File: src/rtl/morra_match_stats.sv
// Per-game statistics records and best-of match verdict for the MorraCinese game FSM.
// Optional streak outputs (REC_S1/REC_S2) are built when MORRA_STATS_STREAK_EN is defined.
module morra_match_stats #(
   parameter int CNT_W      = 4,
   parameter int MATCH_WINS = 2,
   parameter int MAX_GAMES  = 5
) (
   input  logic             clk,
   input  logic             rst_n,
   input  logic             START,
   input  logic [1:0]       ROUND,
   input  logic [1:0]       GAME,
   input  logic             CLR,
   input  logic             REC_READY,
   output logic             REC_VALID,
   output logic [1:0]       REC_WINNER,
   output logic [CNT_W-1:0] REC_R1,
   output logic [CNT_W-1:0] REC_R2,
   output logic [CNT_W-1:0] REC_RD,
   output logic [2:0]       REC_IDX,
   output logic [2:0]       WINS1,
   output logic [2:0]       WINS2,
   output logic             MATCH_DONE,
   output logic [1:0]       MATCH_WINNER,
`ifdef MORRA_STATS_STREAK_EN
   output logic [CNT_W-1:0] REC_S1,
   output logic [CNT_W-1:0] REC_S2,
`endif
   output logic             OVF
);

   localparam logic [1:0]       S_IDLE   = 2'd0;
   localparam logic [1:0]       S_PLAY   = 2'd1;
   localparam logic [1:0]       S_DONE   = 2'd2;
   localparam logic [2:0]       WIN_LIM  = 3'(MATCH_WINS);
   localparam logic [2:0]       GAME_LIM = 3'(MAX_GAMES);
   localparam logic [CNT_W-1:0] CNT_ZERO = {CNT_W{1'b0}};

   function automatic logic [CNT_W-1:0] sat_inc(input logic [CNT_W-1:0] v);
      return (v == {CNT_W{1'b1}}) ? v : v + {{(CNT_W-1){1'b0}}, 1'b1};
   endfunction

   logic [1:0]       state_q, state_d, prev_game_q, mwin_q, mwin_d, rwin_q, rwin_d;
   logic [CNT_W-1:0] r1_q, r1_d, r2_q, r2_d, rd_q, rd_d;
   logic [CNT_W-1:0] rr1_q, rr1_d, rr2_q, rr2_d, rrd_q, rrd_d;
   logic [2:0]       games_q, games_d, wins1_q, wins1_d, wins2_q, wins2_d, ridx_q, ridx_d;
   logic             done_q, done_d, ovf_q, ovf_d, vld_q, vld_d;
   logic             play_s, game_end_s;
   logic [CNT_W-1:0] r1_s, r2_s, rd_s;
   logic [2:0]       w1_s, w2_s, games_s;
`ifdef MORRA_STATS_STREAK_EN
   logic [CNT_W-1:0] c1_q, c1_d, c2_q, c2_d, m1_q, m1_d, m2_q, m2_d, rs1_q, rs1_d, rs2_q, rs2_d;
   logic [CNT_W-1:0] c1_s, c2_s, m1_s, m2_s;
`endif

   // Next-state: round counting, game-end edge detection, record build/handshake, match verdict.
   always_comb begin
      state_d = state_q;  mwin_d  = mwin_q;  rwin_d  = rwin_q;
      r1_d    = r1_q;     r2_d    = r2_q;    rd_d    = rd_q;
      rr1_d   = rr1_q;    rr2_d   = rr2_q;   rrd_d   = rrd_q;
      games_d = games_q;  wins1_d = wins1_q; wins2_d = wins2_q; ridx_d = ridx_q;
      done_d  = done_q;   ovf_d   = ovf_q;   vld_d   = vld_q;
      play_s     = (state_q == S_PLAY) && !START;
      game_end_s = play_s && (GAME != 2'b00) && (prev_game_q == 2'b00);
      r1_s = r1_q; r2_s = r2_q; rd_s = rd_q;
`ifdef MORRA_STATS_STREAK_EN
      c1_d = c1_q; c2_d = c2_q; m1_d = m1_q; m2_d = m2_q; rs1_d = rs1_q; rs2_d = rs2_q;
      c1_s = c1_q; c2_s = c2_q;
`endif
      if (play_s) begin
         case (ROUND)
            2'b01: begin
               r1_s = sat_inc(r1_q);
`ifdef MORRA_STATS_STREAK_EN
               c1_s = sat_inc(c1_q); c2_s = CNT_ZERO;
`endif
            end
            2'b10: begin
               r2_s = sat_inc(r2_q);
`ifdef MORRA_STATS_STREAK_EN
               c2_s = sat_inc(c2_q); c1_s = CNT_ZERO;
`endif
            end
            2'b11: begin
               rd_s = sat_inc(rd_q);
`ifdef MORRA_STATS_STREAK_EN
               c1_s = CNT_ZERO; c2_s = CNT_ZERO;
`endif
            end
            default: begin
               r1_s = r1_q;
            end
         endcase
      end else begin
         r1_s = r1_q;
      end
`ifdef MORRA_STATS_STREAK_EN
      m1_s = (c1_s > m1_q) ? c1_s : m1_q;
      m2_s = (c2_s > m2_q) ? c2_s : m2_q;
`endif
      w1_s    = wins1_q + ((GAME == 2'b01) ? 3'd1 : 3'd0);
      w2_s    = wins2_q + ((GAME == 2'b10) ? 3'd1 : 3'd0);
      games_s = games_q + 3'd1;

      // A transfer frees the slot; a game end in the same cycle refills it.
      if (vld_q && REC_READY) begin
         vld_d = 1'b0;
      end else begin
         vld_d = vld_q;
      end

      if (START) begin
         r1_d = CNT_ZERO; r2_d = CNT_ZERO; rd_d = CNT_ZERO;
`ifdef MORRA_STATS_STREAK_EN
         c1_d = CNT_ZERO; c2_d = CNT_ZERO; m1_d = CNT_ZERO; m2_d = CNT_ZERO;
`endif
         if (state_q == S_IDLE) begin
            state_d = S_PLAY;
         end else begin
            state_d = state_q;
         end
      end else if (game_end_s) begin
         r1_d = CNT_ZERO; r2_d = CNT_ZERO; rd_d = CNT_ZERO;
`ifdef MORRA_STATS_STREAK_EN
         c1_d = CNT_ZERO; c2_d = CNT_ZERO; m1_d = CNT_ZERO; m2_d = CNT_ZERO;
`endif
         games_d = games_s; wins1_d = w1_s; wins2_d = w2_s;
         if (vld_q && !REC_READY) begin
            ovf_d = 1'b1;
         end else begin
            vld_d = 1'b1; rwin_d = GAME; ridx_d = games_s;
            rr1_d = r1_s; rr2_d = r2_s; rrd_d = rd_s;
`ifdef MORRA_STATS_STREAK_EN
            rs1_d = m1_s; rs2_d = m2_s;
`endif
         end
         if ((w1_s >= WIN_LIM) || (w2_s >= WIN_LIM) || (games_s >= GAME_LIM)) begin
            state_d = S_DONE;
            done_d  = 1'b1;
            mwin_d  = (w1_s > w2_s) ? 2'b01 : ((w2_s > w1_s) ? 2'b10 : 2'b11);
         end else begin
            state_d = state_q;
         end
      end else begin
         r1_d = r1_s; r2_d = r2_s; rd_d = rd_s;
`ifdef MORRA_STATS_STREAK_EN
         c1_d = c1_s; c2_d = c2_s; m1_d = m1_s; m2_d = m2_s;
`endif
      end

      if (CLR) begin
         state_d = S_IDLE; games_d = 3'd0; wins1_d = 3'd0; wins2_d = 3'd0;
         done_d = 1'b0; mwin_d = 2'b00; ovf_d = 1'b0; vld_d = 1'b0;
         r1_d = CNT_ZERO; r2_d = CNT_ZERO; rd_d = CNT_ZERO;
`ifdef MORRA_STATS_STREAK_EN
         c1_d = CNT_ZERO; c2_d = CNT_ZERO; m1_d = CNT_ZERO; m2_d = CNT_ZERO;
`endif
      end else begin
         ovf_d = ovf_d;
      end
   end

   // State and output registers.
   always_ff @(posedge clk or negedge rst_n) begin
      if (!rst_n) begin
         state_q <= S_IDLE;  prev_game_q <= 2'b00; mwin_q <= 2'b00; rwin_q <= 2'b00;
         r1_q <= CNT_ZERO;   r2_q <= CNT_ZERO;     rd_q <= CNT_ZERO;
         rr1_q <= CNT_ZERO;  rr2_q <= CNT_ZERO;    rrd_q <= CNT_ZERO;
         games_q <= 3'd0;    wins1_q <= 3'd0;      wins2_q <= 3'd0;  ridx_q <= 3'd0;
         done_q <= 1'b0;     ovf_q <= 1'b0;        vld_q <= 1'b0;
`ifdef MORRA_STATS_STREAK_EN
         c1_q <= CNT_ZERO; c2_q <= CNT_ZERO; m1_q <= CNT_ZERO; m2_q <= CNT_ZERO;
         rs1_q <= CNT_ZERO; rs2_q <= CNT_ZERO;
`endif
      end else begin
         state_q <= state_d; prev_game_q <= GAME;  mwin_q <= mwin_d; rwin_q <= rwin_d;
         r1_q <= r1_d;       r2_q <= r2_d;         rd_q <= rd_d;
         rr1_q <= rr1_d;     rr2_q <= rr2_d;       rrd_q <= rrd_d;
         games_q <= games_d; wins1_q <= wins1_d;   wins2_q <= wins2_d; ridx_q <= ridx_d;
         done_q <= done_d;   ovf_q <= ovf_d;       vld_q <= vld_d;
`ifdef MORRA_STATS_STREAK_EN
         c1_q <= c1_d; c2_q <= c2_d; m1_q <= m1_d; m2_q <= m2_d;
         rs1_q <= rs1_d; rs2_q <= rs2_d;
`endif
      end
   end

   assign REC_VALID    = vld_q;
   assign REC_WINNER   = rwin_q;
   assign REC_R1       = rr1_q;
   assign REC_R2       = rr2_q;
   assign REC_RD       = rrd_q;
   assign REC_IDX      = ridx_q;
   assign WINS1        = wins1_q;
   assign WINS2        = wins2_q;
   assign MATCH_DONE   = done_q;
   assign MATCH_WINNER = mwin_q;
   assign OVF          = ovf_q;
`ifdef MORRA_STATS_STREAK_EN
   assign REC_S1       = rs1_q;
   assign REC_S2       = rs2_q;
`endif

endmodule
File: config.mk
export PLATFORM = ihp-sg13g2
export DESIGN_NAME = morra_match_stats
export DESIGN_NICKNAME = d
export VERILOG_FILES = /design/src/rtl/morra_match_stats.sv
export SDC_FILE = /design/constraint.sdc
export NUM_CORES = 1
export LEC_CHECK = 0
export ABC_AREA = 1
export BUFFER_PORTS_ARGS = -buffer_cell sg13g2_buf_2
export CAP_MARGIN = 5
export CORE_UTILIZATION = 56
export DETAILED_ROUTE_END_ITERATION = 12
export GPL_ROUTABILITY_DRIVEN = 0
export PLACE_DENSITY = 0.8
export SLEW_MARGIN = 0
export SYNTH_ARGS = -nofsm -noshare
export SYNTH_HDL_FRONTEND = slang
export SYNTH_SLANG_ARGS = --single-unit
File: constraint.sdc
create_clock -name clk -period 1.4 [get_ports clk]
set_clock_uncertainty 0.2 [all_clocks]
set_input_delay 0.07 -clock clk [delete_from_list [all_inputs] [get_ports clk]]
set_output_delay 0.07 -clock clk [all_outputs]
set_load 0.005 [all_outputs]
# Word-level counts from Yosys, hierarchy flattened
# Cells that the tools add are included.
word_totals:
  ff_bits: 47
  in_bits: 9
  output_inout_bits: 28
  elab_cells: 116
classes:
  n_addsub: 6
  n_lt_le_gt_ge: 5
  n_eq_ne: 11
  n_mux: 53
  n_bitwise: 2
  reduce_logical: 22
ops:
  columns: ["op", "count"]
  rows:
  - ["4-bit two-way mux", 18]
  - ["3-bit two-way mux", 9]
  - ["2-bit two-way mux", 10]
  - ["1-bit two-way mux", 16]
  - ["4-bit by 1-bit adder with 4-bit output (second input constant)", 3]
  - ["4-bit == test (second input constant)", 3]
  - ["3-bit AND reduction", 4]
  - ["2-bit nonzero test", 4]
  - ["3-bit by 1-bit adder with 3-bit output", 2]
  - ["2-bit by 1-bit == test with 1-bit output (second input constant)", 3]
  - ["2-bit == test (second input constant)", 3]
  - ["3-bit by 2-bit greater-or-equal comparator with 1-bit output (second input constant)", 2]
  - ["3-bit greater-than comparator", 2]
  - ["3-bit nonzero test", 2]
  - ["1-bit logical AND", 5]
  - ["2-bit logical NOT", 2]
  - ["3-bit by 1-bit adder with 3-bit output (second input constant)", 1]
  - ["3-bit greater-or-equal comparator (second input constant)", 1]
  - ["3-bit by 2-bit inequality test with 1-bit output (second input constant)", 1]
  - ["1-bit logical NOT", 2]
  - ["1-bit logical OR", 2]
  - ["2-bit inequality test (second input constant)", 1]
  - ["1-bit NOT", 2]
  - ["2-bit AND reduction", 1]

# Longest topological paths before layout
# Gate-level depths: netlist (run 1).
logic_depth:
  ltp_word: 10
  depth_mapped: 12
  depth_no_buf: 12

# Worst setup path before layout (run 1)
# OpenSTA, ideal clock, no wires.
synth_path:
  path_type: "register to register"
  start: "register state_q[0]"
  end: "register rrd_q[3] (netlist: REC_RD[3])"
  setup_time_ns: 0.122
  t_arrival_ns: 0.981
  required_ns: 1.078
  slack_ns: 0.097
  path_stages_with_launch: 9
  n_path_buf: 1
  period_less_slack_ns: 1.303
  cell_sequence: "dfrbpq_1 -> inv_4 -> nor3_2 -> nand2_2 -> inv_4 -> nand2_2 -> inv_8 -> buf_8 -> mux2_1"
synth_via:
  elab_chain_cells: 5
  word_cells_on_any_way: 6
  cone_classes: "1 x eq/ne; 1 x mux; 4 x reduce/logical"
synth_rtl:
  columns: ["element", "line_no", "source"]
  rows:
  - ["from (decl)", "43", "logic [1:0] state_q, state_d, prev_game_q, mwin_q, mwin_d, rwin_q, rwin_d;"]
  - ["from (signal assigned)", "166", "state_q <= S_IDLE; prev_game_q <= 2'b00; mwin_q <= 2'b00; rwin_q <= 2'b00;"]
  - ["from (signal assigned)", "176", "state_q <= state_d; prev_game_q <= GAME; mwin_q <= mwin_d; rwin_q <= rwin_d;"]
  - ["2-bit by 1-bit == test with 1-bit output (*)", "63", "play_s = (state_q == S_PLAY) && !START;"]
  - ["1-bit logical AND (*)", "63", null]
  - ["1-bit logical AND (2 in series)", "64", "game_end_s = play_s && (GAME != 2'b00) && (prev_game_q == 2'b00);"]
  - ["3-bit AND reduction (no line)", null, null]
  - ["to (signal assigned)", "178", "rr1_q <= rr1_d; rr2_q <= rr2_d; rrd_q <= rrd_d;"]
  - ["to (decl)", "45", "logic [CNT_W-1:0] rr1_q, rr1_d, rr2_q, rr2_d, rrd_q, rrd_d;"]
# Mark *: on every way between the ends. The rest lies on a longest branch, timed or not.
# A chain may end at the register's enable or synchronous reset.

# Worst setup path in the final report (run 1)
layout_path:
  start: "register state_q[0]"
  end: "register rrd_q[2] (netlist: REC_RD[2])"
# Same word-level chain as after synthesis.

==> results of run 1 <==
cell usage after synthesis (all sizes together):
| cell | count | area [um^2] |
|---|---|---|
| a22oi | 1 | 10.8 |
| a21oi | 14 | 127 |
| nand3b | 1 | 12.7 |
| nor2 | 26 | 207 |
| nor3 | 6 | 68.9 |
| xor2 | 1 | 14.5 |
| a21o | 2 | 25.4 |
| and2 | 7 | 63.5 |
| nand2b | 9 | 81.6 |
| o21ai | 19 | 172 |
| dfrbpq | 47 | 2300 |
| buf | 1 | 23.6 |
| mux2 | 10 | 181 |
| inv | 34 | 210 |
| nand4 | 5 | 54.4 |
| nand3 | 11 | 99.8 |
| nand2 | 49 | 370 |
| xnor2 | 4 | 58.1 |
area by class of cell:
type	instances	area (um^2)
Clock inverter	1	5.44
Timing Repair Buffer	82	831
Sequential cell	47	2310
Multi-Input combinational cell	165	1560
Inverter	34	214
Fill cell	329	2020
Clock buffer	9	131
placed cells by master, fill, tap and decap left out, types with 2 or more instances in the layout:
cell | Yosys | final
nor3_2 | 2 | 2
dlygate4sd3_1 | 0 | 11
inv_1 | 30 | 29
nand2b_1 | 9 | 9
buf_8 | 1 | 4
dfrbpq_1 | 47 | 43
dfrbpq_2 | 0 | 4
inv_2 | 1 | 3
a21oi_1 | 14 | 14
nand2_2 | 4 | 6
nor3_1 | 4 | 4
nand3_1 | 11 | 11
inv_4 | 2 | 2
nor2_2 | 5 | 6
nor2_1 | 21 | 20
nand2_1 | 45 | 43
buf_4 | 0 | 9
buf_2 | 0 | 39
a21o_1 | 2 | 2
nand4_1 | 5 | 5
xnor2_1 | 4 | 4
buf_1 | 0 | 28
and2_1 | 7 | 7
mux2_1 | 10 | 10
o21ai_1 | 19 | 19
repair_timing:
item	4_1_cts	5_1_grt
resized for setup	1	16
setup endpoints to repair	2	34
pin swaps	2	13
setup buffers	2	13
hold buffers	11	0
endpoints found under the hold margin	18	0
metrics by stage:
step | instances | cell area [um^2] | hold slack [ns] | setup TNS [ns] | power, uW
3_3_place_gp | 302 | 4550 | 0.0000118 | 0 | 2270
2_1_floorplan | 247 | 4080 | -0.0978 | 0 | 2130
6_report | 338 | 5050 | 0.0136 | 0 | 2810
5_1_grt | 338 | 5050 | 0.0257 | -0.0413 | 2900
3_5_place_dp | 302 | 4550 | -0.00242 | 0 | 2280
4_1_cts | 325 | 4890 | 0.00183 | 0 | 2810
sequential cells by signal, summed over array words and instances, names as in the netlist:
| signal | cells |
|---|---|
| prev_game_q | 2 |
| MATCH_DONE | 1 |
| state_q | 2 |
| REC_R1 | 4 |
| REC_R2 | 4 |
| r2_q | 4 |
| REC_IDX | 3 |
| r1_q | 4 |
| MATCH_WINNER | 2 |
| OVF | 1 |
| REC_RD | 4 |
| WINS2 | 3 |
| rd_q | 4 |
| REC_WINNER | 2 |
| games_q | 3 |
| WINS1 | 3 |
| REC_VALID | 1 |
layer usage:
| metal | share of wire | track usage | vias up |
|---|---|---|---|
| Metal1 | - | - | 1021 |
| Metal2 | 0.56 | 0.205 | 887 |
| Metal3 | 0.40 | 0.103 | 61 |
| Metal4 | 0.039 | 0 | 2 |
| Metal5 | 0.00066 | 0 | - |
worst register-to-register path, stage delays in order, from the launching register on:
cell,delay (ns)
dfrbpq_2,0.21
inv_4,0.03
nor3_2,0.11
inv_2,0.05
nor3_2,0.13
nand4_1,0.17
o21ai_1,0.20
a21oi_1,0.10
worst paths after layout:
kind                               start             to
max in group asynchronous          rst_n      REC_R2[3]
hold / removal                   GAME[0]       WINS2[0]
setup / recovery              state_q[0]      REC_RD[2]
setup reg to reg              state_q[0]      REC_RD[2]
hold reg to reg            REC_WINNER[0]  REC_WINNER[0]
min in group asynchronous          rst_n     state_q[0]
power breakdown:
group / internal [uW] / switching, uW
logic: 143 / 127
clock network: 238 / 279
registers: 1970 / 45.9
cell families (layout without fill, tap and decap cells):
| family | count (synthesis) | in the layout | share of synthesized area |
|---|---|---|---|
| mux | 10 | 10 | 0.0444 |
| buf+inv | 35 | 126 | 0.0573 |
| compound gates | 36 | 36 | 0.0822 |
| simple gates | 114 | 114 | 0.235 |
| flops | 47 | 47 | 0.564 |
| xor+xnor | 5 | 5 | 0.0178 |
==> metrics.txt, run 1 <==
CP arrival=1.24 ns; worst setup margin=0.0602 ns; drt initial violations=124; wire length on Metal3=3.00 mm; Slew Viols, Final=0; syn nets=256; Max clock buf depth=2; Routed WL=7.53 mm; # IOs=37; CP Launch Type=register; Root Buffer=buf_4; pre-CTS setup slack=0.0239 ns; Peak VDD IR=5.85 mV; die width=120 um; WS Path Type=register to register; Cell Area, Synth=4080 um^2; Slew @ Worst Pin=0.229 ns; Buf+Inv Stages, Crit Path=2; slowest CP cell=dfrbpq_2; critical path cell sequence=inv_4 > nor3_2 > inv_2 > nor3_2 > nand4_1 > o21ai_1 > a21oi_1; WL Metal2=4.23 mm; Reg2Reg Setup Slack=0.06 ns; most frequent CP cell=nor3_2; post-synth cell types=24; number of CTS-inserted buffers=9; crit-path max cell delay=0.21 ns; syn_area_per_cell=16.5 um^2; router iterations before antenna repair=4; Total Nets Final=348; YS warnings=1; sequential area share after synthesis=0.564; Stages on worst setup path=7; final core occ=0.715; Metal4 routed WL=291 um; largest net degree at the start of global routing=9; Max Freq=746 MHz; HP Class=primary input to register; share of cells above drive strength 1=0.225; total number of vias=1971; GRT Residual Overflow=0; Port-buffer cells=36; critical path fanouts, max=3; Layout Area Growth over Synthesis=23.6%; #FFs+latches synth=47; Clk Latency, worst-skew pair=0.23 ns; clock sink total=47; Post-Syn Instances=247; Max-Cap Viols=0; RSZ-0062 raised after global routing=true; Core Rows=22; max_slew headroom=0.909; # DRC=0; CTS tree=done; CP Data Required Time=1.30 ns; vias in the first global route=1908; core footprint=7070 um^2; initial antenna violation count=0; outcome=complete, no violations; period utilization=0.957; first-pass GRT wire length=11.7 mm; pins over their fanout limit=0; CP Capture Type=register; Routed wire per std cell=22.3 um; Lkg Pwr=0.157 uW; Die Ht=120 um; Setup violations, final=0; post-layout min period=1.34 ns; antenna cells=0; Clk pin slew, worst setup/hold paths=0.04 ns; cell count of the worst reg-to-reg path=7; Post-DP HPWL=5.39 mm; H-Tree Depth=3; PwrDens=556 nW/um^2; Worst Hold Depth=4; Top delay family on crit path=simple AND/OR/NAND/NOR gates; DR vias/cell=5.83; # Taps=0; Starting Density=0.578; All-Layer GR Usage=0.0740; final hold violations=0; Routed Antenna Nets=0; area of the die=14500 um^2
Note: power is estimated with default switching activity, not from simulation.
==> run 2, diff against run 1 <==
GPL_TIMING_DRIVEN = 0   (was not set)
SKIP_CTS_REPAIR_TIMING = 1   (was not set)
==> metrics.txt, run 2 (synthesis gave the netlist of run 1 again) <==
outcome=complete, no violations; router iterations before antenna repair=4 (unchanged); Routed Antenna Nets=0 (unchanged); worst hold path startpoint=ROUND[1]; Port-buffer cells=36 (unchanged); worst setup margin=0.0104 ns (-0.0498 ns); CP arrival=1.30 ns (+0.06 ns); final instance area=5040 um^2 (-0.14%); clock sink total=47 (unchanged); crit-path max cell delay=0.20 ns (about the same); Hold Path Sink=rd_q[0]; dpl cell area=4500 um^2 (-1.2%); number of CTS-inserted buffers=9 (unchanged); PwrDens=555 nW/um^2 (about the same); Peak VDD IR=3.52 mV (-40%); antenna cells=0 (unchanged); Core Rows=22 (unchanged); CP Capture Type=register; pre-CTS setup slack=-0.210 ns (-0.234 ns); Clk Latency, worst-skew pair=0.22 ns (about the same); Slew Viols, Final=0 (unchanged); # IOs=37 (unchanged); total number of vias=1892 (-4.0%); H-Tree Depth=3 (unchanged); Die Ht=120 um (unchanged); area of the die=14500 um^2 (unchanged); initial antenna violation count=0 (unchanged); Routed wire per std cell=21.9 um (-1.7%); largest net degree at the start of global routing=9 (unchanged); Max clock buf depth=2 (unchanged); CTS tree=done; share of cells above drive strength 1=0.223 (-0.00164); CP Launch Type=register; launch point of the worst reg-to-reg path=state_q[0]; CP Data Required Time=1.31 ns (about the same); All-Layer GR Usage=0.0670 (-0.00695); Lkg Pwr=0.160 uW (+1.4%); Max-Cap Viols=0 (unchanged); GRT Residual Overflow=0 (unchanged); post-layout min period=1.39 ns (+0.0498 ns); Post-DP HPWL=5.20 mm (-3.5%); most frequent CP cell=inv_4; Clk pin slew, worst setup/hold paths=0.05 ns (about the same); pins over their fanout limit=0 (unchanged); Setup violations, final=0 (unchanged); Layout Area Growth over Synthesis=23.5%; # Taps=0 (unchanged); final hold violations=0 (unchanged); Placed Instances=295 (-2.3%); critical path cell sequence=inv_4 > nor3_2 > buf_2 > nand3_1 > nor2_2 > nand2_2 > inv_4 > nand3b_1 > o21ai_1 > a21oi_1; critical path fanouts, max=5 (+2); first-pass GRT wire length=10.6 mm (-9.7%); DR vias/cell=5.63 (-3.4%); Top Metal Used=Metal4; commonest cells after routing, fill and taps aside=dfrbpq_1, nand2_1, buf_2; Starting Density=0.578 (unchanged); WS Path Type=register to register; cell count of the worst reg-to-reg path=10 (+3); period utilization=0.993 (+0.0356); Metal4 routed WL=232 um (-20%); core footprint=7070 um^2 (unchanged); Worst Hold Depth=5 (+1); WL Metal2=4.28 mm (+1.1%); most common cell after layout, fill and taps aside=dfrbpq_1; Reg2Reg Setup Slack=0.01 ns (-0.05 ns); die width=120 um (unchanged); Slew @ Worst Pin=0.233 ns (+0.00405 ns); max_slew headroom=0.907 (-0.00162); slowest CP cell=dfrbpq_2; wire length on Metal3=2.84 mm (-5.1%); Routed WL=7.36 mm (-2.2%); vias in the first global route=1753 (-8.1%); Root Buffer=buf_4; drt initial violations=96 (-23%); # DRC=0 (unchanged); Layout Cells excl Fill=336 (-0.59%); RSZ-0062 raised after global routing=true; HP Class=primary input to register; Max Freq=720 MHz (-3.6%); reg2reg end=REC_R1[2]; Total Nets Final=346 (-0.57%)
## run 2: worst max path at each step
| stage | to | startpoint | slack (ns) | cells after the start |
|---|---|---|---|---|
| 3_5_place_dp | REC_RD[3] | state_q[0] | -0.21 | 9 |
| 2_1_floorplan | REC_RD[3] | state_q[0] | 0.1 | 8 |
| 4_1_cts | REC_R1[3] | state_q[0] | -0.22 | 9 |
| 3_3_place_gp | REC_RD[3] | state_q[0] | -0.1 | 8 |
| 5_1_grt | REC_R1[2] | state_q[0] | -0.08 | 10 |
| 6_report | REC_R1[2] | state_q[0] | 0.01 | 10 |
## run 2: worst max-delay path, delay by kind of cell, from the launching register on
kind / cells / cell delay [ns]
simple gates: 5 / 0.52
compound gates: 2 / 0.14
flops: 1 / 0.20
buf+inv: 3 / 0.20
## run 2: cell type report
| cell class | count | area [um^2] |
|---|---|---|
| Inverter | 34 | 216 |
| Sequential cell | 47 | 2300 |
| Timing Repair Buffer | 79 | 778 |
| Clock buffer | 9 | 131 |
| Multi-Input combinational cell | 165 | 1580 |
| Fill cell | 328 | 2020 |
| Clock inverter | 1 | 5.44 |
| Buffer | 1 | 23.6 |
## run 2: power breakdown
part / total (uW) / internal (uW) / switching [uW]
Combinational: 271 / 143 / 127
Sequential: 2020 / 1970 / 44.6
Clock: 514 / 238 / 275
## run 2: metal layers
metal   vias to the layer above  global-route usage
Metal1                     1013                   -
Metal5                        -                   0
Metal4                        0                   0
Metal3                       45              0.0948
Metal2                      834               0.184
## run 2: through the flow
stage	utilization	hold WS, ns	total power [uW]	TNS, ns
floorplan	-	-0.0978	2130	0
global placement	0.624	-0.000516	2260	-0.356
detailed placement	0.637	-0.00409	2280	-1.21
CTS	0.656	-0.246	2790	-1.61
global route	0.714	0.0109	2910	-0.853
finish	0.714	0.00145	2800	0
==> run 3, diff against run 2 <==
--- a/config.mk
+++ b/config.mk
@@ -8,5 +8,4 @@
 export ABC_AREA = 1
 export BUFFER_PORTS_ARGS = -buffer_cell sg13g2_buf_2
-export CAP_MARGIN = 5
 export CORE_UTILIZATION = 56
 export DETAILED_ROUTE_END_ITERATION = 12
==> constraint.sdc (replaced) <==
create_clock -name clk -period 1.4 [get_ports clk]
set_clock_uncertainty 0.2 [all_clocks]
set_input_delay 0 -clock clk [delete_from_list [all_inputs] [get_ports clk]]
set_output_delay 0 -clock clk [all_outputs]
set_load 0.005 [all_outputs]
==> metrics.txt, run 3 (synthesis gave the netlist of run 1 again) <==
largest net degree at the start of global routing=9 (unchanged); post-layout min period=1.39 ns (-0.000124 ns); period utilization=0.992 (about the same); PwrDens=554 nW/um^2 (-0.18%); CTS tree=done; final instance area=5060 um^2 (+0.32%); Post-DP HPWL=5.20 mm (unchanged); router iterations before antenna repair=4 (unchanged); Max-Cap Viols=0 (unchanged); Routed wire per std cell=22.2 um (+1.3%); # DRC=0 (unchanged); CP arrival=1.29 ns (about the same); outcome=finished, violations left; # IOs=37 (unchanged); Top delay family on crit path=simple AND/OR/NAND/NOR gates; Lkg Pwr=0.161 uW (+0.75%); Routed WL=7.48 mm (+1.6%); die width=120 um (unchanged); pins over their fanout limit=0 (unchanged); Routed Antenna Nets=0 (unchanged); Setup violations, final=0 (unchanged); Starting Density=0.578 (unchanged); Clk Latency, worst-skew pair=0.22 ns (about the same); most common cell after layout, fill and taps aside=dfrbpq_1; Clk pin slew, worst setup/hold paths=0.05 ns (about the same); max_slew headroom=0.903 (-0.00429); RSZ-0062 raised after global routing=true; HP Class=primary input to register; dpl cell area=4500 um^2 (unchanged); first-pass GRT wire length=10.6 mm (unchanged); CP Capture Type=register; final core occ=0.716 (+0.00231); number of CTS-inserted buffers=9 (unchanged); Root Buffer=buf_4; Layout Area Growth over Synthesis=23.9%; critical path fanouts, max=5 (unchanged); Max Freq=720 MHz (about the same); All-Layer GR Usage=0.0670 (unchanged); core footprint=7070 um^2 (unchanged); Die Ht=120 um (unchanged); critical path cell sequence=inv_4 > nor3_2 > buf_2 > nand3_1 > nor2_2 > nand2_2 > inv_4 > nand3b_1 > o21ai_1 > a21oi_1; Metal4 routed WL=282 um (+22%); area of the die=14500 um^2 (unchanged); total number of vias=1903 (+0.58%); # Taps=0 (unchanged); WL Metal2=4.23 mm (-1.2%); failing checks=hold timing; GRT Residual Overflow=0 (unchanged); vias in the first global route=1753 (unchanged); antenna cells=0 (unchanged); wire length on Metal3=2.97 mm (+4.3%); share of cells above drive strength 1=0.223 (-0.000662); drt initial violations=110 (+15%); crit-path max cell delay=0.20 ns (about the same); Slew Viols, Final=0 (unchanged); Max clock buf depth=2 (unchanged); hold slack=-0.0600 ns (-0.0615 ns); CP Launch Type=register; Buf+Inv Stages, Crit Path=3 (unchanged); Peak VDD IR=3.54 mV (+0.58%); clock sink total=47 (unchanged); DR vias/cell=5.65 (+0.28%); CP Data Required Time=1.30 ns (about the same); Layout Cells excl Fill=337 (+0.30%); Core Rows=22 (unchanged); Placed Instances=295 (unchanged); most frequent CP cell=inv_4; WS Path Type=register to register; Slew @ Worst Pin=0.243 ns (+0.0108 ns); setup TNS=0 ns (unchanged); slowest CP cell=dfrbpq_2; H-Tree Depth=3 (unchanged); initial antenna violation count=0 (unchanged); commonest cells after routing, fill and taps aside=dfrbpq_1, nand2_1, buf_2; Top Metal Used=Metal4; final hold violations=9 (+9); Total Nets Final=347 (+0.29%); Port-buffer cells=36 (unchanged)
-- run 3: cell types whose count changed in the layout (fill, tap and decap cells not counted), sizes merged --
| cell | before | now |
|---|---|---|
| dlygate4sd3 | 13 | 14 |
-- run 3: final timing paths --
check	start	endpoint	slack, ns	cells after the start
worst max-delay path	state_q[0]	REC_R1[2]	0.01	10
worst min-delay path	START	r1_q[0]	-0.06	4
worst max register to register	state_q[0]	REC_R1[2]	0.01	10
worst min register to register	OVF	OVF	0.10	2
max in group asynchronous	rst_n	REC_IDX[2]	0.43	4
min in group asynchronous	rst_n	state_q[0]	0.25	3
-- run 3: area by class of cell --
type	instances	area, um^2
fillers	318	2010
clock buffers	9	131
inverters	34	216
flip-flops and latches	47	2300
multi-input cells	165	1580
repair buffers	80	795
clock inverters	1	5.44
plain buffers	1	23.6
-- run 3: report_power, final --
group | internal [uW] | switching (uW) | total, uW
logic | 146 | 128 | 273
registers | 1970 | 44.2 | 2020
clock network | 238 | 277 | 516
-- run 3: worst min-delay path, cell delays in order --
cell and delay (ns):
buf_2 0.08, nand2b_1 0.09, nor2_2 0.08, and2_1 0.08
-- run 3: per-layer routing --
layer | vias up | track usage
Metal5 | - | 0
Metal4 | 0 | 0
Metal3 | 49 | 0.0948
Metal2 | 838 | 0.184
Metal1 | 1016 | -
-- run 3: stage by stage --
stage	worst slack [ns]	total power [uW]
final	0.0105	2800
after detailed placement	-0.210	2280
after global routing	-0.0763	2910
after CTS	-0.224	2790
after global placement	-0.0980	2260
after floorplan	0.0974	2130
